The PDK used here is ASAP7 with modified .lib files: the timing, capacitance and power values were changed, while the .lef, .gds and wire RC files are unchanged. All results below are for the modified .lib, and differ from what the original PDK gives.

===== config.mk =====
export PLATFORM = asap7
export DESIGN_NAME = draw_cmd_dispatcher
export DESIGN_NICKNAME = d
export VERILOG_FILES = /design/src/rtl/draw_cmd_pkg.sv /design/src/rtl/draw_cmd_dispatcher_wport.sv /design/src/rtl/draw_cmd_dispatcher.sv
export SDC_FILE = /design/constraint.sdc
export NUM_CORES = 1
export LEC_CHECK = 0
export BC_NLDM_LIB_FILES = /design/modified/asap7sc7p5t_AO_RVT_FF_nldm_211120.lib /design/modified/asap7sc7p5t_INVBUF_RVT_FF_nldm_220122.lib /design/modified/asap7sc7p5t_OA_RVT_FF_nldm_211120.lib /design/modified/asap7sc7p5t_SIMPLE_RVT_FF_nldm_211120.lib /design/modified/asap7sc7p5t_SEQ_RVT_FF_nldm_220123.lib
export BUFFER_PORTS_ARGS = -buffer_cell BUFx2_ASAP7_75t_R
export CORE_MARGIN = 1
export CORE_UTILIZATION = 46
export CORNER = BC
export DETAILED_ROUTE_END_ITERATION = 7
export PLACE_DENSITY_LB_ADDON = 0.25
export SLEW_MARGIN = 10
export SYNTH_ARGS = -nofsm -noshare
export SYNTH_HDL_FRONTEND = slang
export SYNTH_SLANG_ARGS = --single-unit

===== constraint.sdc =====
# times in ps, capacitances in fF
create_clock -name clk -period 260 [get_ports clk]
set_input_delay 26 -clock clk [delete_from_list [all_inputs] [get_ports clk]]
set_output_delay 26 -clock clk [all_outputs]
set_load 0.5 [all_outputs]

===== src/rtl/draw_cmd_pkg.sv =====
// Shared opcode map, FSM state encoding and field widths for the draw-command dispatcher.
package draw_cmd_pkg;

  localparam int OP_W      = 4;
  localparam int ENG_IDX_W = 2;

  localparam logic [OP_W-1:0] OP_SPIXEL  = 4'h0;
  localparam logic [OP_W-1:0] OP_RECT_SP = 4'h1;
  localparam logic [OP_W-1:0] OP_RECT_PX = 4'h9;
  localparam logic [OP_W-1:0] OP_CHAR    = 4'hA;

  typedef enum logic [2:0] {IDLE, POP, DECODE, RUN, WAIT_DONE} state_e;

  // Decoded opcode: hit = known opcode, idx = engine that executes it.
  typedef struct packed {
    logic                 hit;
    logic [ENG_IDX_W-1:0] idx;
  } eng_sel_t;

  function automatic eng_sel_t op_to_eng(input logic [OP_W-1:0] op);
    eng_sel_t sel;
    sel = '0;
    case (op)
      OP_SPIXEL:  sel = '{hit: 1'b1, idx: 2'd0};
      OP_RECT_SP: sel = '{hit: 1'b1, idx: 2'd1};
      OP_RECT_PX: sel = '{hit: 1'b1, idx: 2'd2};
      OP_CHAR:    sel = '{hit: 1'b1, idx: 2'd3};
      default:    sel = '0;
    endcase
    return sel;
  endfunction

  // Opcodes whose command may be split in two words; bit0 = 0 marks the first half.
  function automatic logic is_split_op(input logic [OP_W-1:0] op);
    return (op == OP_RECT_PX) || (op == OP_CHAR);
  endfunction

endpackage


===== src/rtl/draw_cmd_dispatcher_wport.sv =====
// Owner-indexed VGA RAM write-port mux; flags writes from engines that do not hold the port.
module draw_wport_mux
  import draw_cmd_pkg::*;
#(
  parameter int NUM_ENG    = 4,
  parameter int ADDR_WIDTH = 19,
  parameter int DATA_WIDTH = 8
) (
  input  logic                             clk,
  input  logic                             rst_n,
  input  logic [ENG_IDX_W-1:0]             owner_i,
  input  logic                             owner_vld_i,
  input  logic [NUM_ENG*ADDR_WIDTH-1:0]    eng_addr_i,
  input  logic [NUM_ENG*DATA_WIDTH-1:0]    eng_data_i,
  input  logic [NUM_ENG-1:0]               eng_wren_i,
  output logic [ADDR_WIDTH-1:0]            ram_addr_o,
  output logic [DATA_WIDTH-1:0]            ram_data_o,
  output logic                             ram_wren_o,
  output logic                             err_collision_o
);

  logic [NUM_ENG-1:0] gnt;
  logic               err_col_d, err_col_q;

  // One-hot grant; empty when nobody owns the port.
  always_comb begin
    gnt = '0;
    if (owner_vld_i) gnt[owner_i] = 1'b1;
  end

  // AND-OR select of the granted slice; zero-latency path from engine to RAM.
  always_comb begin
    ram_addr_o = '0;
    ram_data_o = '0;
    for (int i = 0; i < NUM_ENG; i++) begin
      if (gnt[i]) begin
        ram_addr_o |= eng_addr_i[i*ADDR_WIDTH +: ADDR_WIDTH];
        ram_data_o |= eng_data_i[i*DATA_WIDTH +: DATA_WIDTH];
      end
    end
    ram_wren_o = |(eng_wren_i & gnt);
    err_col_d  = |(eng_wren_i & ~gnt);
  end

  // Collision flag is registered so it never feeds back combinationally.
  always_ff @(posedge clk or negedge rst_n) begin
    if (!rst_n) err_col_q <= 1'b0;
    else        err_col_q <= err_col_d;
  end

  assign err_collision_o = err_col_q;

endmodule


===== src/rtl/draw_cmd_dispatcher.sv =====
// Pops draw commands, starts exactly one engine per command and grants it the RAM write port.
module draw_cmd_dispatcher
  import draw_cmd_pkg::*;
#(
  parameter int          CMD_WIDTH  = 32,
  parameter int          NUM_ENG    = 4,
  parameter int          ADDR_WIDTH = 19,
  parameter int          DATA_WIDTH = 8,
  parameter logic [23:0] TIMEOUT    = 24'd4000000
) (
  input  logic                          clk,
  input  logic                          rst_n,
  input  logic                          en,
  input  logic                          ff_empty,
  output logic                          ff_rden,
  input  logic [CMD_WIDTH-1:0]          ff_rdat,
  input  logic                          ff_rvld,
  output logic [CMD_WIDTH-1:0]          eng_cmd,
  output logic [NUM_ENG-1:0]            eng_vld,
  input  logic [NUM_ENG-1:0]            eng_done,
  input  logic [NUM_ENG*ADDR_WIDTH-1:0] eng_addr,
  input  logic [NUM_ENG*DATA_WIDTH-1:0] eng_data,
  input  logic [NUM_ENG-1:0]            eng_wren,
  output logic [ADDR_WIDTH-1:0]         ram_addr,
  output logic [DATA_WIDTH-1:0]         ram_data,
  output logic                          ram_wren,
  output logic                          busy,
  output logic                          err_opcode,
  output logic                          err_timeout,
  output logic                          err_collision
);

  state_e                state_q, state_d;
  logic [ENG_IDX_W-1:0]  owner_q, owner_d;
  logic                  own_vld_q, own_vld_d;
  logic [CMD_WIDTH-1:0]  cmd_q, cmd_d;
  logic [23:0]           cnt_q, cnt_d;
  logic [OP_W-1:0]       op;
  eng_sel_t              sel;
  logic                  tmo;

  assign op  = cmd_q[CMD_WIDTH-1 -: OP_W];
  assign sel = op_to_eng(op);
  assign tmo = (cnt_q == TIMEOUT);

  // State, owner and command registers.
  always_ff @(posedge clk or negedge rst_n) begin
    if (!rst_n) begin
      state_q   <= IDLE;
      owner_q   <= '0;
      own_vld_q <= 1'b0;
      cmd_q     <= '0;
      cnt_q     <= '0;
    end else begin
      state_q   <= state_d;
      owner_q   <= owner_d;
      own_vld_q <= own_vld_d;
      cmd_q     <= cmd_d;
      cnt_q     <= cnt_d;
    end
  end

  // Next-state and strobes. rst_n gates the pop so the FIFO is untouched while held in reset.
  always_comb begin
    state_d     = state_q;
    owner_d     = owner_q;
    own_vld_d   = own_vld_q;
    cmd_d       = cmd_q;
    ff_rden     = 1'b0;
    eng_vld     = '0;
    err_opcode  = 1'b0;
    err_timeout = 1'b0;
    case (state_q)
      IDLE: begin
        ff_rden = en & ~ff_empty & rst_n;
        if (ff_rden) state_d = POP;
      end
      POP: begin
        if (ff_rvld) begin
          cmd_d   = ff_rdat;
          state_d = DECODE;
        end else if (tmo) begin
          err_timeout = 1'b1;
          state_d     = IDLE;
        end
      end
      DECODE: begin
        if (sel.hit) begin
          owner_d   = sel.idx;
          own_vld_d = 1'b1;
          state_d   = RUN;
        end else begin
          err_opcode = 1'b1;
          state_d    = IDLE;
        end
      end
      RUN: begin
        eng_vld[owner_q] = 1'b1;
        // First half of a split command: engine finishes silently, release immediately.
        if (is_split_op(op) && !cmd_q[0]) begin
          owner_d   = '0;
          own_vld_d = 1'b0;
          state_d   = IDLE;
        end else begin
          state_d = WAIT_DONE;
        end
      end
      WAIT_DONE: begin
        // done wins over a coincident timeout
        if (eng_done[owner_q]) begin
          owner_d   = '0;
          own_vld_d = 1'b0;
          state_d   = IDLE;
        end else if (tmo) begin
          err_timeout = 1'b1;
          owner_d     = '0;
          own_vld_d   = 1'b0;
          state_d     = IDLE;
        end
      end
      default: state_d = IDLE;
    endcase
    // Counter restarts on every state change and only runs in the two wait states.
    if ((state_d != state_q) || !((state_q == POP) || (state_q == WAIT_DONE))) cnt_d = '0;
    else cnt_d = cnt_q + 24'd1;
  end

  assign eng_cmd = cmd_q;
  assign busy    = (state_q != IDLE);

  draw_wport_mux #(
    .NUM_ENG   (NUM_ENG),
    .ADDR_WIDTH(ADDR_WIDTH),
    .DATA_WIDTH(DATA_WIDTH)
  ) u_wport (
    .clk            (clk),
    .rst_n          (rst_n),
    .owner_i        (owner_q),
    .owner_vld_i    (own_vld_q),
    .eng_addr_i     (eng_addr),
    .eng_data_i     (eng_data),
    .eng_wren_i     (eng_wren),
    .ram_addr_o     (ram_addr),
    .ram_data_o     (ram_data),
    .ram_wren_o     (ram_wren),
    .err_collision_o(err_collision)
  );

endmodule


===== asap7_excerpts/config.mk =====
# Excerpt of asap7/config.mk
# The design's config.mk overrides what is set with ?=.
export DONT_USE_CELLS          = *x1p*_ASAP7* *xp*_ASAP7*
export DONT_USE_CELLS          += SDF* ICG*
export PLACE_DENSITY ?= 0.60
export MIN_ROUTING_LAYER       ?= M2
export MIN_CLK_ROUTING_LAYER   ?= M4
export MAX_ROUTING_LAYER       ?= M7

===== asap7_excerpts/tech.lef =====
# Excerpt of asap7/lef/asap7_tech_1x_201209.lef
LAYER M2
  TYPE ROUTING ;
  DIRECTION HORIZONTAL ;
  WIDTH 0.018 ;
  PITCH 0.045 0.036 ;
END M2
LAYER M3
  TYPE ROUTING ;
  DIRECTION VERTICAL ;
  PITCH 0.036 ;
  WIDTH 0.018 ;
END M3
LAYER M4
  TYPE ROUTING ;
  DIRECTION HORIZONTAL ;
  PITCH 0.048 ;
  WIDTH 0.024 ;
END M4
LAYER M5
  TYPE ROUTING ;
  DIRECTION VERTICAL ;
  PITCH 0.048 ;
  WIDTH 0.024 ;
END M5
LAYER M6
  TYPE ROUTING ;
  DIRECTION HORIZONTAL ;
  PITCH 0.064 ;
  WIDTH 0.032 ;
END M6
LAYER M7
  TYPE ROUTING ;
  DIRECTION VERTICAL ;
  PITCH 0.064 ;
  WIDTH 0.032 ;
  TYPE ROUTING ;
  DIRECTION VERTICAL ;
END M7
# Excerpt of asap7/lef/asap7sc7p5t_28_R_1x_220121a.lef
SITE asap7sc7p5t
  CLASS CORE ;
  SIZE 0.054 BY 0.270 ;
END asap7sc7p5t

===== asap7_excerpts/setRC.tcl =====
# Excerpt of asap7/setRC.tcl
# Resistance in kohm and capacitance in fF, per um of wire. Final timing uses extracted values instead.
set_layer_rc -layer M2 -resistance 4.62311E-02 -capacitance 1.84542E-01
set_layer_rc -layer M3 -resistance 3.63251E-02 -capacitance 1.53955E-01
set_layer_rc -layer M4 -resistance 2.03083E-02 -capacitance 1.89434E-01
set_layer_rc -layer M5 -resistance 1.93005E-02 -capacitance 1.71593E-01
set_layer_rc -layer M6 -resistance 1.18619E-02 -capacitance 1.76146E-01
set_layer_rc -layer M7 -resistance 1.25311E-02 -capacitance 1.47030E-01
set_wire_rc -signal -resistance 3.23151E-02 -capacitance 1.73323E-01
set_wire_rc -clock -resistance 5.13971E-02 -capacitance 1.44549E-01

===== asap7_excerpts/modified/cells.lib =====
/* modified .lib (not the original values) */
/* Excerpt of the modified library that the flow read. Cells: for some kinds of gate, the type with
   the most instances after synthesis of the first run. It also covers part of the worst setup path
   after synthesis of the first run. Some of that path's arcs have their delay table, with only the
   index points near the path's slews and loads. The other tables are samples, cut to their first
   index points. Units and nominal conditions, the same in each file, are given once. Other cells,
   attributes and tables are omitted. */
/* /design/modified/asap7sc7p5t_AO_RVT_FF_nldm_211120.lib (modified) */
library (asap7sc7p5t_AO_RVT_FF_nldm_211120) {
  delay_model : table_lookup;
  capacitive_load_unit (1,ff);
  leakage_power_unit : "1pW";
  time_unit : "1ps";
  voltage_unit : "1V";
  nom_voltage : 0.77;
  lu_table_template (delay_template_7x7_x1) {
    variable_1 : input_net_transition;
    variable_2 : total_output_net_capacitance;
  }
  power_lut_template (power_template_7x7_x1) {
    variable_1 : input_transition_time;
    variable_2 : total_output_net_capacitance;
  }
  cell (AO21x1_ASAP7_75t_R) {
    area : 0.08748;
    leakage_power () {
      value : 119.742;
    }
    pin (Y) {
      direction : output;
      function : "(A1 * A2) + (B)";
      timing () {
        related_pin : "A1";
        timing_sense : positive_unate;
        timing_type : combinational;
        cell_rise (delay_template_7x7_x1) {
          index_1 ("5, 10, 20");
          index_2 ("0.72, 1.44");
          values ( \
            "9.10607, 10.7859", \
            "9.75446, 11.4371", \
            "10.828, 12.5414" \
          );
        }
      }
      internal_power () {
        related_pin : "B";
        when : "(!A1 * !A2)";
        rise_power (power_template_7x7_x1) {
          index_1 ("5, 10");
          index_2 ("0.72, 1.44");
          values ( \
            "0.0822116, 0.0860792", \
            "0.0782641, 0.0814466" \
          );
        }
      }
    }
    pin (A1) {
      direction : input;
      capacitance : 0.651008;
    }
    pin (A2) {
      direction : input;
      capacitance : 0.665882;
    }
    pin (B) {
      direction : input;
      capacitance : 0.666186;
    }
  }
}
/* /design/modified/asap7sc7p5t_INVBUF_RVT_FF_nldm_220122.lib (modified) */
library (asap7sc7p5t_INVBUF_RVT_FF_nldm_211120) {
  lu_table_template (delay_template_7x7_x1) {
    variable_1 : input_net_transition;
    variable_2 : total_output_net_capacitance;
  }
  cell (BUFx2_ASAP7_75t_R) {
    area : 0.0729;
    leakage_power () {
      value : 69.5829;
    }
    pin (Y) {
      direction : output;
      function : "A";
      timing () {
        related_pin : "A";
        timing_sense : positive_unate;
        timing_type : combinational;
        cell_rise (delay_template_7x7_x1) {
          index_1 ("5, 10, 20");
          index_2 ("1.44, 2.88, 5.76");
          values ( \
            "8.9831, 10.6021, 13.4728", \
            "10.0625, 11.6773, 14.5498", \
            "11.9754, 13.5801, 16.4454" \
          );
        }
      }
    }
    pin (A) {
      direction : input;
      capacitance : 0.496256;
    }
  }
  cell (INVx1_ASAP7_75t_R) {
    area : 0.04374;
    leakage_power () {
      value : 26.093;
    }
    pin (Y) {
      direction : output;
      function : "!A";
      timing () {
        related_pin : "A";
        timing_sense : negative_unate;
        timing_type : combinational;
        cell_rise (delay_template_7x7_x1) {
          index_1 ("5, 10, 20");
          index_2 ("0.72, 1.44");
          values ( \
            "5.14806, 7.10554", \
            "6.61307, 8.77241", \
            "8.68634, 11.5546" \
          );
        }
      }
    }
    pin (A) {
      direction : input;
      capacitance : 0.724739;
    }
  }
}
/* /design/modified/asap7sc7p5t_OA_RVT_FF_nldm_211120.lib (modified) */
library (asap7sc7p5t_OA_RVT_FF_nldm_211120) {
  lu_table_template (delay_template_7x7_x1) {
    variable_1 : input_net_transition;
    variable_2 : total_output_net_capacitance;
  }
  cell (OAI21x1_ASAP7_75t_R) {
    area : 0.11664;
    leakage_power () {
      value : 79.6699;
    }
    pin (Y) {
      direction : output;
      function : "(!A1 * !A2) + (!B)";
      timing () {
        related_pin : "A1";
        timing_sense : negative_unate;
        timing_type : combinational;
        cell_rise (delay_template_7x7_x1) {
          index_1 ("5, 10");
          index_2 ("0.72, 1.44");
          values ( \
            "4.49822, 5.62862", \
            "5.38642, 6.49909" \
          );
        }
      }
    }
    pin (A1) {
      direction : input;
      capacitance : 1.38792;
    }
    pin (A2) {
      direction : input;
      capacitance : 1.20839;
    }
    pin (B) {
      direction : input;
      capacitance : 1.54436;
    }
  }
}
/* /design/modified/asap7sc7p5t_SIMPLE_RVT_FF_nldm_211120.lib (modified) */
library (asap7sc7p5t_SIMPLE_RVT_FF_nldm_250407) {
  lu_table_template (delay_template_7x7) {
    variable_1 : input_net_transition;
    variable_2 : total_output_net_capacitance;
  }
  power_lut_template (power_template_7x7) {
    variable_1 : input_transition_time;
    variable_2 : total_output_net_capacitance;
  }
  cell (AND2x2_ASAP7_75t_R) {
    area : 0.08748;
    cell_leakage_power : 102.356;
    leakage_power () {
      value : 102.356;
    }
    pin (Y) {
      direction : output;
      function : "(A * B)";
      internal_power () {
        related_pin : "B";
        rise_power (power_template_7x7) {
          index_1 ("5, 10, 20");
          index_2 ("1.44, 2.88");
          values ( \
            "0.352259, 0.364022", \
            "0.346933, 0.357215", \
            "0.340229, 0.346589" \
          );
        }
      }
    }
    pin (A) {
      direction : input;
      capacitance : 0.537251;
    }
    pin (B) {
      direction : input;
      capacitance : 0.54816;
    }
  }
  cell (AND2x4_ASAP7_75t_R) {
    area : 0.1458;
    pin (Y) {
      direction : output;
      function : "(A * B)";
      timing () {
        related_pin : "B";
        timing_sense : positive_unate;
        timing_type : combinational;
        cell_rise (delay_template_7x7) {
          index_1 ("5, 10");
          index_2 ("2.88, 5.76");
          values ( \
            "13.6277, 16.0488", \
            "15.0411, 17.4584" \
          );
        }
      }
    }
    pin (A) {
      direction : input;
      capacitance : 1.07188;
    }
    pin (B) {
      direction : input;
      capacitance : 1.03293;
    }
  }
  cell (NAND2x1_ASAP7_75t_R) {
    area : 0.08748;
    cell_leakage_power : 107.344;
    leakage_power () {
      value : 107.344;
    }
    pin (Y) {
      direction : output;
      function : "(!A) + (!B)";
      timing () {
        related_pin : "A";
        timing_sense : negative_unate;
        timing_type : combinational;
        cell_rise (delay_template_7x7) {
          index_1 ("5, 10, 20");
          index_2 ("0.72, 1.44");
          values ( \
            "6.82435, 8.58634", \
            "8.2667, 10.0392", \
            "10.819, 12.928" \
          );
        }
      }
    }
    pin (A) {
      direction : input;
      capacitance : 1.17609;
    }
    pin (B) {
      direction : input;
      capacitance : 1.1778;
    }
  }
  cell (NOR2x1_ASAP7_75t_R) {
    area : 0.08748;
    cell_leakage_power : 58.2586;
    leakage_power () {
      value : 58.2586;
    }
    pin (Y) {
      direction : output;
      function : "(!A * !B)";
      timing () {
        related_pin : "A";
        timing_sense : negative_unate;
        timing_type : combinational;
        cell_rise (delay_template_7x7) {
          index_1 ("5, 10, 20");
          index_2 ("0.72, 1.44, 2.88");
          values ( \
            "5.90341, 7.54702, 10.7617", \
            "6.96379, 8.65986, 11.8906", \
            "8.3299, 10.3521, 13.942" \
          );
        }
      }
    }
    pin (A) {
      direction : input;
      capacitance : 1.00228;
    }
    pin (B) {
      direction : input;
      capacitance : 1.01585;
    }
  }
  cell (OR3x1_ASAP7_75t_R) {
    area : 0.08748;
    cell_leakage_power : 64.798;
    leakage_power () {
      value : 64.798;
    }
    pin (Y) {
      direction : output;
      function : "(A) + (B) + (C)";
    }
    pin (A) {
      direction : input;
      capacitance : 0.849804;
    }
    pin (B) {
      direction : input;
      capacitance : 0.797143;
    }
    pin (C) {
      direction : input;
      capacitance : 0.840148;
    }
  }
  cell (OR4x1_ASAP7_75t_R) {
    area : 0.10206;
    pin (Y) {
      direction : output;
      function : "(A) + (B) + (C) + (D)";
      timing () {
        related_pin : "D";
        timing_sense : positive_unate;
        timing_type : combinational;
        cell_fall (delay_template_7x7) {
          index_1 ("20, 40");
          index_2 ("1.44, 2.88");
          values ( \
            "27.5959, 31.8275", \
            "29.7899, 34.0826" \
          );
        }
      }
    }
    pin (A) {
      direction : input;
      capacitance : 0.854009;
    }
    pin (B) {
      direction : input;
      capacitance : 0.797739;
    }
    pin (C) {
      direction : input;
      capacitance : 0.796034;
    }
    pin (D) {
      direction : input;
      capacitance : 0.819576;
    }
  }
  cell (OR5x2_ASAP7_75t_R) {
    area : 0.13122;
    pin (Y) {
      direction : output;
      function : "(A) + (B) + (C) + (D) + (E)";
      timing () {
        related_pin : "D";
        timing_sense : positive_unate;
        timing_type : combinational;
        cell_fall (delay_template_7x7) {
          index_1 ("20, 40");
          index_2 ("2.88, 5.76");
          values ( \
            "40.001, 45.1539", \
            "42.6306, 47.7821" \
          );
        }
      }
    }
    pin (A) {
      direction : input;
      capacitance : 0.737442;
    }
    pin (B) {
      direction : input;
      capacitance : 0.679306;
    }
    pin (C) {
      direction : input;
      capacitance : 0.67672;
    }
    pin (D) {
      direction : input;
      capacitance : 0.676559;
    }
    pin (E) {
      direction : input;
      capacitance : 0.731124;
    }
  }
  cell (TIEHIx1_ASAP7_75t_R) {
    area : 0.04374;
    cell_leakage_power : 0.916737;
    leakage_power () {
      value : 0.916737;
    }
    pin (H) {
      direction : output;
      function : "1";
    }
  }
  cell (XOR2x2_ASAP7_75t_R) {
    area : 0.16038;
    cell_leakage_power : 260.238;
    leakage_power () {
      value : 260.238;
    }
    pin (Y) {
      direction : output;
      function : "(A * !B) + (!A * B)";
      timing () {
        related_pin : "B";
        timing_sense : non_unate;
        timing_type : combinational;
        cell_rise (delay_template_7x7) {
          index_1 ("5, 10, 20");
          index_2 ("1.44, 2.88");
          values ( \
            "18.2924, 20.3084", \
            "19.5519, 21.5737", \
            "21.8313, 23.8513" \
          );
        }
      }
    }
    pin (A) {
      direction : input;
      capacitance : 1.16512;
    }
    pin (B) {
      direction : input;
      capacitance : 1.26564;
    }
  }
}
/* /design/modified/asap7sc7p5t_SEQ_RVT_FF_nldm_220123.lib (modified) */
library (asap7sc7p5t_SEQ_RVT_FF_nldm_220123) {
  lu_table_template (delay_template_7x7) {
    variable_1 : input_net_transition;
    variable_2 : total_output_net_capacitance;
  }
  power_lut_template (passive_power_template_7x1) {
    variable_1 : input_transition_time;
  }
  cell (DFFASRHQNx1_ASAP7_75t_R) {
    area : 0.37908;
    leakage_power () {
      value : 179.231;
    }
    pin (QN) {
      direction : output;
      function : "IQN";
      timing () {
        related_pin : "CLK";
        timing_sense : non_unate;
        timing_type : rising_edge;
        cell_fall (delay_template_7x7) {
          index_1 ("5, 10, 20");
          index_2 ("2.88, 5.76, 11.52");
          values ( \
            "42.0809, 50.7509, 64.7331", \
            "43.465, 52.1324, 66.1141", \
            "45.9892, 54.657, 68.6363" \
          );
        }
      }
    }
    pin (CLK) {
      direction : input;
      capacitance : 0.649066;
      internal_power () {
        when : "(!D * !RESETN * !SETN * !QN)";
        rise_power (passive_power_template_7x1) {
          index_1 ("5, 10, 20");
          values ( \
            "0.21408, 0.210982, 0.207982" \
          );
        }
      }
    }
    pin (D) {
      direction : input;
      capacitance : 0.804223;
    }
    pin (RESETN) {
      direction : input;
      capacitance : 1.03575;
    }
    pin (SETN) {
      direction : input;
      capacitance : 1.50215;
    }
    ff (IQN,IQNN) {
      clear : "!SETN";
      clocked_on : "CLK";
      next_state : "!D";
      preset : "!RESETN";
    }
  }
}

Results with the modified .lib:
-- Use of the excerpt's cells after synthesis of the first run
- cells by type (cell type ; number ; area of all instances (µm²)):
    DFFASRHQNx1 ; 63 ; 23.882
    INVx1 ; 55 ; 2.406
    AND2x2 ; 39 ; 3.412
    AO21x1 ; 33 ; 2.887
    BUFx2 ; 28 ; 2.041
    OR3x1 ; 13 ; 1.137
    OAI21x1 ; 11 ; 1.283
    XOR2x2 ; 10 ; 1.604
    NAND2x1 ; 10 ; 0.875
    NOR2x1 ; 4 ; 0.350
    AND2x4 ; 2 ; 0.292
    OR4x1 ; 2 ; 0.204
    OR5x2 ; 1 ; 0.131
    TIEHIx1 ; 1 ; 0.044
    types not in the excerpt (17) ; 120 ; 14.274
    total ; 392 ; 54.821

-- Cell delays on the worst setup path before layout of the first run
OpenSTA, ideal clock, no wires.
- path type: reg-to-reg
- launch clock arrival: 0.0 ps
- arcs (cell type ; timing arc ; edges ; input transition (ps) ; load capacitance (fF) ; cell delay (ps) ; output arrival (ps)):
    DFFASRHQNx1 ; CLK->QN ; rise->fall ; 0.0 ; 4.49 ; 45.6 ; 45.6
    OR5x2 ; D->Y ; fall->fall ; 31.0 ; 4.67 ; 44.6 ; 90.2
    OR4x2 ; C->Y ; fall->fall ; 20.5 ; 4.38 ; 35.9 ; 126.1
    OR3x2 ; B->Y ; fall->fall ; 17.9 ; 6.37 ; 31.7 ; 157.8
    OR4x1 ; D->Y ; fall->fall ; 20.3 ; 1.86 ; 28.9 ; 186.6
    XOR2x2 ; B->Y ; fall->rise ; 14.2 ; 1.03 ; 19.9 ; 206.6
    AND2x4 ; B->Y ; rise->rise ; 6.0 ; 0.80 ; 12.2 ; 218.8
- arrival time: 218.8 ps
- data required time: 246.9 ps
- path slack: 28.1 ps

Results with the modified .lib:
==> results.toml, run 1 <==
[timing]
layout_min_cycle_time_ps = 249.5
worst_slack_ps = 10.52
worst_pin_slew_ps = 94.26
fmaxAchievable_mhz = 4008
rsz0062_at_grt = "no"
relSlewSlack_pct = 70.54
hold_violations = 0
finalCritPeriodShare_pct = 95.95
fin_worst_skew_ps = 3.362
finalSetupTns_ps = 0
drv_slew = 0
setup_viol = 0

[synth]
avgSynthCellArea_um2 = 0.1398
synth_most_common_cell = "DFFASRHQNx1"
ys_ff_latch = 63
ys_top_cells_by_count = "63 x DFFASRHQNx1, 55 x INVx1, 39 x AND2x2, 33 x AO21x1"
netlist_instances = 392
ys.flop_type = "DFFASRHQNx1"
syn_area_um2 = 54.82
async_flop_share_pct = 100.0
yosys.area.top_type = "DFFASRHQNx1"
synth_top_cell_area_share_pct = 43.56
ys_seq_area_share_pct = 43.56
synthTopCellsByArea = "DFFASRHQNx1 44%, AO221x1 7.7%, AO22x1 6.9%"
yosysUniqueCellTypes = 31
yosys_warnings = 1

[clocking]
cts_root_buf = "BUFx4"
cts.repair.resized = 0
cts.clk_slew.worst_paths_ps = 14
holdBufCountCts = 0
cts_buffer_depth = 2
h-tree-depth = 3
post-cts-setup-buffers = 0
clkLatencyLatePin_ps = 33
cts_buffers = 9
cts_tree = "built"
cts_sinks = 63

[floorplan]
dieArea_um2 = 166.8
ioPinCount = 222
die_x_um = 12.92
die_h_um = 12.92
core-area_um2 = 117.2
initial_utilization_pct = 46.77
rows = 40

[setup_path]
setup.worst_path.end_class = "output port"
worstSetupPathType = "register to output port"
crit_required_ps = 234
cp.arrival_ps = 223
start_kind = "register"
critPathMaxFanout = 4

[routing]
viasPerCell = 6.625
vias = 4995
initialDrtViolationCount = 106
post_drt_wl_per_cell_um = 2.023
drc = 0
route.antenna.remaining_nets = 0
wl_mm = 1.525
firstDrtPassIters = 4

[worst_hold_path]
hp-class = "input port to register"

[grt]
grt_overflow_total = 0
grt_pass1_wl_mm = 2.364
grt_pass1_vias = 4827
grt_max_degree = 64
grt_use_total_pct = 10.90

[final_layout]
syn_to_final_growth_pct = 40.24
layout-drive-gt1-share_pct = 47.92
antenna_cells = 0
fin_nets = 822

[run]
maxCapViolations = 0

[pwr]
power_mw = 1.265
vdd_drop_max_mv = 10.97
p_leak_nw = 39.37
power_density_mw_per_mm2 = 16450

[place]
dp_slack_ps = 22.94
port_buffers = 221
hpwl_mm = 1.216
gp_congestion = 0.6107

[outcome]
status = "completed"
[worst paths after layout]
| check | from | end | slack, ps | cells after the start |
|---|---|---|---|---|
| max | cnt_q[6]$_DFF_PN0_ | err_timeout | 11 | 7 |
| min | eng_wren[0] | u_wport.err_collision_o$_DFF_PN0_ | 5 | 2 |
| max reg2reg | cnt_q[2]$_DFF_PN0_ | cnt_q[23]$_DFF_PN0_ | 19 | 6 |
| min reg2reg | own_vld_q$_DFFE_PN0P_ | own_vld_q$_DFFE_PN0P_ | 32 | 1 |
| max in group asynchronous | rst_n | cnt_q[9]$_DFF_PN0_ | 229 | 2 |
| min in group asynchronous | rst_n | eng_cmd[16]$_DFFE_PN0P_ | 6 | 2 |
[cells by family after synthesis]
kind of cell              share of synthesized area, %
xor gates and xnor gates                         3.218
buffers and inverters                            8.378
other                                          0.07979
and+or+nand+nor                                  20.45
AOI/OAI and AO/OA                                24.31
DFF                                              43.56
[worst max-delay path, stage by stage (launching register included)]
cell and delay (ps):
DFFASRHQNx1 48, AND4x1 24, AND5x1 29, AND5x1 31, AND4x1 30, INVx1 10
AOI21x1 8, BUFx2 9
[final cells by class]
type / count / area (µm²)
Fill cell: 639 / 40.34
Clock inverter: 7 / 1.064
Tap cell: 80 / 2.333
Sequential cell: 63 / 23.88
Timing Repair Buffer: 233 / 17.22
Multi-Input combinational cell: 244 / 26.30
Clock buffer: 9 / 0.9185
Inverter: 55 / 2.406
Tie cell: 63 / 2.756
[state kept, by name (all words and copies together), names as in the netlist]
name                     flops
cnt_q                       24
eng_cmd                     32
own_vld_q                    1
owner_q                      2
state_q                      3
u_wport.err_collision_o      1
[where the power goes]
part           switching (mW)  internal (mW)
Sequential             0.0580          0.278
Combinational           0.363          0.307
Clock                   0.181         0.0786
Total                   0.602          0.663
[through the flow]
step / area (µm²) / utilization (%) / hold WS [ps] / std cells
floorplan: 57.53 / - / 10.79 / 454
global placement: 74.90 / 63.89 / 32.68 / 738
detailed placement: 74.90 / 63.89 / 32.53 / 738
CTS: 76.88 / 65.58 / 4.411 / 754
global route: 76.88 / 65.58 / 3.240 / 754
finish: 76.88 / 65.58 / 4.751 / 754
[layer usage]
layer | global-route usage, % | vias up | routed length, µm
M7 | 0 | - | 0
M6 | 0 | 0 | 0
M5 | 4.944 | 0 | 134
M4 | 4.064 | 153 | 193
M3 | 20.88 | 400 | 693
M2 | 24.03 | 2582 | 503
M1 | - | 1860 | -
[cells in the final DEF (no fill, tap or decap), drive strengths merged]
master     count
XOR2          10
AND5           2
NOR2           4
AND2          41
BUF          242
AO22          29
XNOR2          1
OAI21         11
INV           60
CKINVDC        2
NAND2         10
DFFASRHQN     63
OR5            1
OR4            3
AND3          29
OR3           17
OA211          2
OAI22          1
AOI21          2
OA21           5
AO21          33
AO221         29
OR2            8
AND4           6
TIEHI         63
No activity file was read; power rests on OpenSTA's default activity.
==> run 2, diff against run 1 <==
--- a/config.mk
+++ b/config.mk
@@ -6,7 +6,7 @@
 export NUM_CORES = 1
 export LEC_CHECK = 0
 export BC_NLDM_LIB_FILES = /design/modified/asap7sc7p5t_AO_RVT_FF_nldm_211120.lib /design/modified/asap7sc7p5t_INVBUF_RVT_FF_nldm_220122.lib /design/modified/asap7sc7p5t_OA_RVT_FF_nldm_211120.lib /design/modified/asap7sc7p5t_SIMPLE_RVT_FF_nldm_211120.lib /design/modified/asap7sc7p5t_SEQ_RVT_FF_nldm_220123.lib
-export BUFFER_PORTS_ARGS = -buffer_cell BUFx2_ASAP7_75t_R
+export BUFFER_PORTS_ARGS = -buffer_cell BUFx4_ASAP7_75t_R
 export CORE_MARGIN = 1
 export CORE_UTILIZATION = 46
 export CORNER = BC
Results with the modified .lib:
==> results.toml, run 2 (synthesis results as in run 1) <==
[timing]
layout_min_cycle_time_ps = 252.7
rsz0062_at_grt = "no"
fmaxAchievable_mhz = 3957
setup_viol = 0
hold_violations = 0
finalCritPeriodShare_pct = 97.21
worst_slack_ps = 7.259
fin_worst_skew_ps = 2.389
worst_pin_slew_ps = 93.80
finalSetupTns_ps = 0
drv_slew = 0
relSlewSlack_pct = 70.69

[grt]
grt_pass1_vias = 4816
grt_pass1_wl_mm = 2.383
grt_overflow_total = 0
grt_max_degree = 49
grt_use_total_pct = 11.03

[setup_path]
start_kind = "register"
worstSetupPathType = "register to output port"
cp.arrival_ps = 227
cp_cell_sequence = "AND4x1 -> AND5x1 -> AND5x1 -> AND4x1 -> INVx1 -> AOI21x1 -> BUFx4"
cpPeakStageDelay_ps = 48
crit_required_ps = 234
critPathMaxFanout = 4
setup.worst_path.end_class = "output port"
slowest_stage = "DFFASRHQNx1"

[final_layout]
layout_commonest_cell = "BUFx4"
largest_reg_flops = 32
antenna_cells = 0
fin_nets = 826
regArea_um2 = 23.88
multi_input_area_um2 = 26.30
layout_common_cells = "230 x BUFx4, 63 x DFFASRHQNx1, 63 x TIEHIx1"
syn_to_final_growth_pct = 51.78
fill_cells = 640
layout-drive-gt1-share_pct = 48.23

[floorplan]
die_h_um = 12.92
die_x_um = 12.92
initial_utilization_pct = 46.77
rows = 40
ioPinCount = 222
core-area_um2 = 117.2
dieArea_um2 = 166.8

[outcome]
status = "completed"

[pwr]
vdd_drop_max_mv = 11.63
power_mw = 1.367
power_density_mw_per_mm2 = 16420
p_leak_nw = 45.19

[place]
hpwl_mm = 1.250
dp_slack_ps = 24.08
port_buffers = 221
gp_congestion = 0.6052

[routing]
route.antenna.remaining_nets = 0
firstDrtPassIters = 4
post_drt_wl_per_cell_um = 2.036
wl_mm = 1.543
initialDrtViolationCount = 163
viasPerCell = 6.776
drc = 0
vias = 5136

[run]
maxCapViolations = 0

[clocking]
cts_tree = "built"
cts.repair.resized = 0
clkLatencyLatePin_ps = 32
h-tree-depth = 3
cts_buffers = 9
cts_sinks = 63
cts_root_buf = "BUFx4"
cts.clk_slew.worst_paths_ps = 14
cts_buffer_depth = 2

[worst_hold_path]
hp-class = "input port to async pin"
## run 2: cell count changes in the layout (fill, tap and decap cells not counted), sizes merged
cell	change
CKINVDC	-2
INV	+1
BUF	+5
## run 2: report_power, final
part           switching [mW]  internal [mW]  leakage (nW)
sequential             0.0577          0.278          6.37
combinational           0.367          0.412          37.9
clock                   0.169         0.0821         0.939
total                   0.594          0.772          45.2
## run 2: path summary, 6_finish.rpt
path / start / endpoint / slack (ps) / cells past startpoint
max in group asynchronous: rst_n / cnt_q[11]$_DFF_PN0_ / 192 / 4
setup / recovery: cnt_q[6]$_DFF_PN0_ / err_timeout / 7 / 7
hold / removal: rst_n / eng_cmd[26]$_DFFE_PN0P_ / 6 / 3
hold reg to reg: own_vld_q$_DFFE_PN0P_ / own_vld_q$_DFFE_PN0P_ / 33 / 1
min in group clk: eng_wren[0] / u_wport.err_collision_o$_DFF_PN0_ / 7 / 2
setup reg to reg: cnt_q[2]$_DFF_PN0_ / cnt_q[23]$_DFF_PN0_ / 21 / 6
## run 2: metal layers
metal | track usage (%) | vias up | wire [µm]
M4 | 3.680 | 153 | 179
M5 | 4.919 | 0 | 125
M3 | 21.26 | 442 | 706
M6 | 0 | 0 | 0
M7 | 0 | - | 0
M1 | - | 1868 | -
M2 | 24.69 | 2673 | 531
## run 2: critical path: cells and delay by family, from the launching register on
| kind | cells | cell delay, ps |
|---|---|---|
| AO/OA/AOI/OAI | 1 | 7 |
| buffers and inverters | 2 | 23 |
| flip-flops | 1 | 48 |
| AND/OR/NAND/NOR | 4 | 116 |
## run 2: what timing repair did
action,in CTS,in global routing
endpoints found under the setup margin,0,0
endpoints found under the hold margin,15,0
hold buffers,3,0
setup buffers,0,0
## run 2: metrics by stage
step / cells / utilization [%] / hold WS, ps / instance area, µm²
after floorplan: 454 / - / 10.79 / 57.53
after CTS: 758 / 70.98 / 5.496 / 83.21
after detailed placement: 739 / 69.47 / 32.11 / 81.43
final: 758 / 70.98 / 5.777 / 83.21
after global placement: 739 / 69.47 / 32.34 / 81.43
after global routing: 758 / 70.98 / 4.308 / 83.21
## run 2: cell type report
cell class	instances	share of cell area, %
Multi-Input combinational cell	244	31.61
Timing Repair Buffer	237	28.81
Sequential cell	63	28.70
Tie cell	63	3.312
Inverter	55	2.891
Tap cell	80	2.804
Clock buffer	10	1.244
Clock inverter	6	0.6308
==> run 3, diff against run 2 <==
--- a/config.mk
+++ b/config.mk
@@ -8,7 +8,7 @@
 export BC_NLDM_LIB_FILES = /design/modified/asap7sc7p5t_AO_RVT_FF_nldm_211120.lib /design/modified/asap7sc7p5t_INVBUF_RVT_FF_nldm_220122.lib /design/modified/asap7sc7p5t_OA_RVT_FF_nldm_211120.lib /design/modified/asap7sc7p5t_SIMPLE_RVT_FF_nldm_211120.lib /design/modified/asap7sc7p5t_SEQ_RVT_FF_nldm_220123.lib
 export BUFFER_PORTS_ARGS = -buffer_cell BUFx4_ASAP7_75t_R
 export CORE_MARGIN = 1
-export CORE_UTILIZATION = 46
+export CORE_UTILIZATION = 48
 export CORNER = BC
 export DETAILED_ROUTE_END_ITERATION = 7
 export PLACE_DENSITY_LB_ADDON = 0.25
Results with the modified .lib:
==> results.toml, run 3 (synthesis results as in run 1) <==
[outcome]
status = "completed"

[final_layout]
fin_util_pct = 73.81
layout-drive-gt1-share_pct = 47.92
antenna_cells = 0
final_cells = 752
layout_common_cells = "230 x BUFx4, 63 x DFFASRHQNx1, 63 x TIEHIx1"
layout_commonest_cell = "BUFx4"
largest_reg_flops = 32
syn_to_final_growth_pct = 50.82
final_area_um2 = 82.68
fill_cells = 559
fin_nets = 825

[setup_path]
cp_cell_sequence = "AND4x1 -> AND5x1 -> AND5x1 -> AND4x1 -> INVx1 -> AOI21x1 -> BUFx4"
worstSetupPathType = "register to output port"
start_kind = "register"
startpoint = "cnt_q[6]$_DFF_PN0_"
r2r-start = "cnt_q[2]$_DFF_PN0_"
slowest_stage = "DFFASRHQNx1"
critPathMaxFanout = 4
cp.arrival_ps = 224
setup.worst_path.end_class = "output port"
cpPeakStageDelay_ps = 48
crit_required_ps = 234

[timing]
worst_pin_slew_ps = 114.6
fin_worst_skew_ps = 2.263
drv_slew = 0
fmaxAchievable_mhz = 4007
finalCritPeriodShare_pct = 95.98
rsz0062_at_grt = "no"
finalSetupTns_ps = 0
hold_violations = 0
relSlewSlack_pct = 64.20
setup_viol = 0
layout_min_cycle_time_ps = 249.5

[clocking]
cts_tree = "built"
clkLatencyLatePin_ps = 31
cts.clk_slew.worst_paths_ps = 12
cts.repair.resized = 0
cts_buffer_depth = 2
cts_buffers = 9
cts_sinks = 63
cts_root_buf = "BUFx4"
h-tree-depth = 3

[floorplan]
core-area_um2 = 112.0
die_x_um = 12.69
initial_utilization_pct = 48.94
rows = 39
die_h_um = 12.69
ioPinCount = 222
dieArea_um2 = 160.9

[routing]
firstDrtPassIters = 4
drc = 0
vias = 5095
post_drt_wl_per_cell_um = 2.052
route.antenna.remaining_nets = 0
initialDrtViolationCount = 133
wl_mm = 1.543
viasPerCell = 6.775

[grt]
grt_overflow_total = 0
grt_use_total_pct = 11.57
grt_pass1_wl_mm = 2.420
grt_pass1_vias = 4832
grt_max_degree = 54

[place]
post_dp_cell_area_um2 = 81.23
port_buffers = 221
gp_congestion = 0.6317
hpwl_mm = 1.257
dp.cells = 736

[pwr]
p_leak_nw = 44.80
vdd_drop_max_mv = 9.599
power_density_mw_per_mm2 = 16080

[worst_hold_path]
hp-class = "input port to async pin"

[run]
maxCapViolations = 0
==> run 3: cell count changes in the layout (fill, tap and decap cells not counted), sizes merged <==
cell / delta
BUF: -1
INV: -3
==> run 3: what timing repair did <==
| item | 4_1_cts | 5_1_grt |
|---|---|---|
| hold buffers | 3 | 0 |
| endpoints found under the hold margin | 10 | 0 |
| setup buffers | 0 | 0 |
| setup endpoints to repair | 0 | 0 |
==> run 3: worst paths after layout <==
kind                                                endpoint  slack (ps)  cells after the start
max                                              err_timeout          10                      7
min                                  eng_cmd[29]$_DFFE_PN0P_           5                      3
max reg2reg                              cnt_q[23]$_DFF_PN0_          21                      6
min reg2reg                            own_vld_q$_DFFE_PN0P_          33                      1
max in group asynchronous                 cnt_q[4]$_DFF_PN0_         194                      4
min in group clk           u_wport.err_collision_o$_DFF_PN0_           9                      2
==> run 3: area by class of cell <==
class                           count  area [µm²]  share of cell area (%)
Multi-Input combinational cell    244       26.30                   31.81
Sequential cell                    63       23.88                   28.88
Timing Repair Buffer              236       23.82                   28.81
Tie cell                           63       2.756                   3.333
Inverter                           55       2.406                   2.910
Tap cell                           78       2.274                   2.751
Clock buffer                       10       1.035                   1.252
Clock inverter                      3      0.2041                  0.2469
==> run 3: critical path: cells and delay by family (launching register included) <==
family	cells	cell delay [ps]
flip-flops	1	48
buffers and inverters	2	22
AO/OA/AOI/OAI	1	7
AND/OR/NAND/NOR	4	115
==> run 3: per-layer routing <==
| metal | wire length [µm] | GRT usage (%) |
|---|---|---|
| M3 | 715 | 22.12 |
| M6 | 0 | 0 |
| M2 | 528 | 25.63 |
| M4 | 159 | 3.828 |
| M7 | 0 | 0 |
| M5 | 139 | 5.602 |
==> run 3: power by group <==
group / leakage [nW] / internal (mW) / switching, mW
clock: 0.731 / 0.0730 / 0.141
combinational: 37.7 / 0.409 / 0.362
sequential: 6.37 / 0.278 / 0.0660
total: 44.8 / 0.760 / 0.569
==> run 3: through the flow <==
stage,setup slack [ps],power (mW),hold slack [ps]
6_report,10.45,1.329,5.303
5_1_grt,2.267,1.387,4.177
4_1_cts,9.962,1.335,4.289
3_5_place_dp,24.22,1.116,30.18
3_3_place_gp,25.93,1.107,30.02
2_1_floorplan,28.14,0.7775,10.79
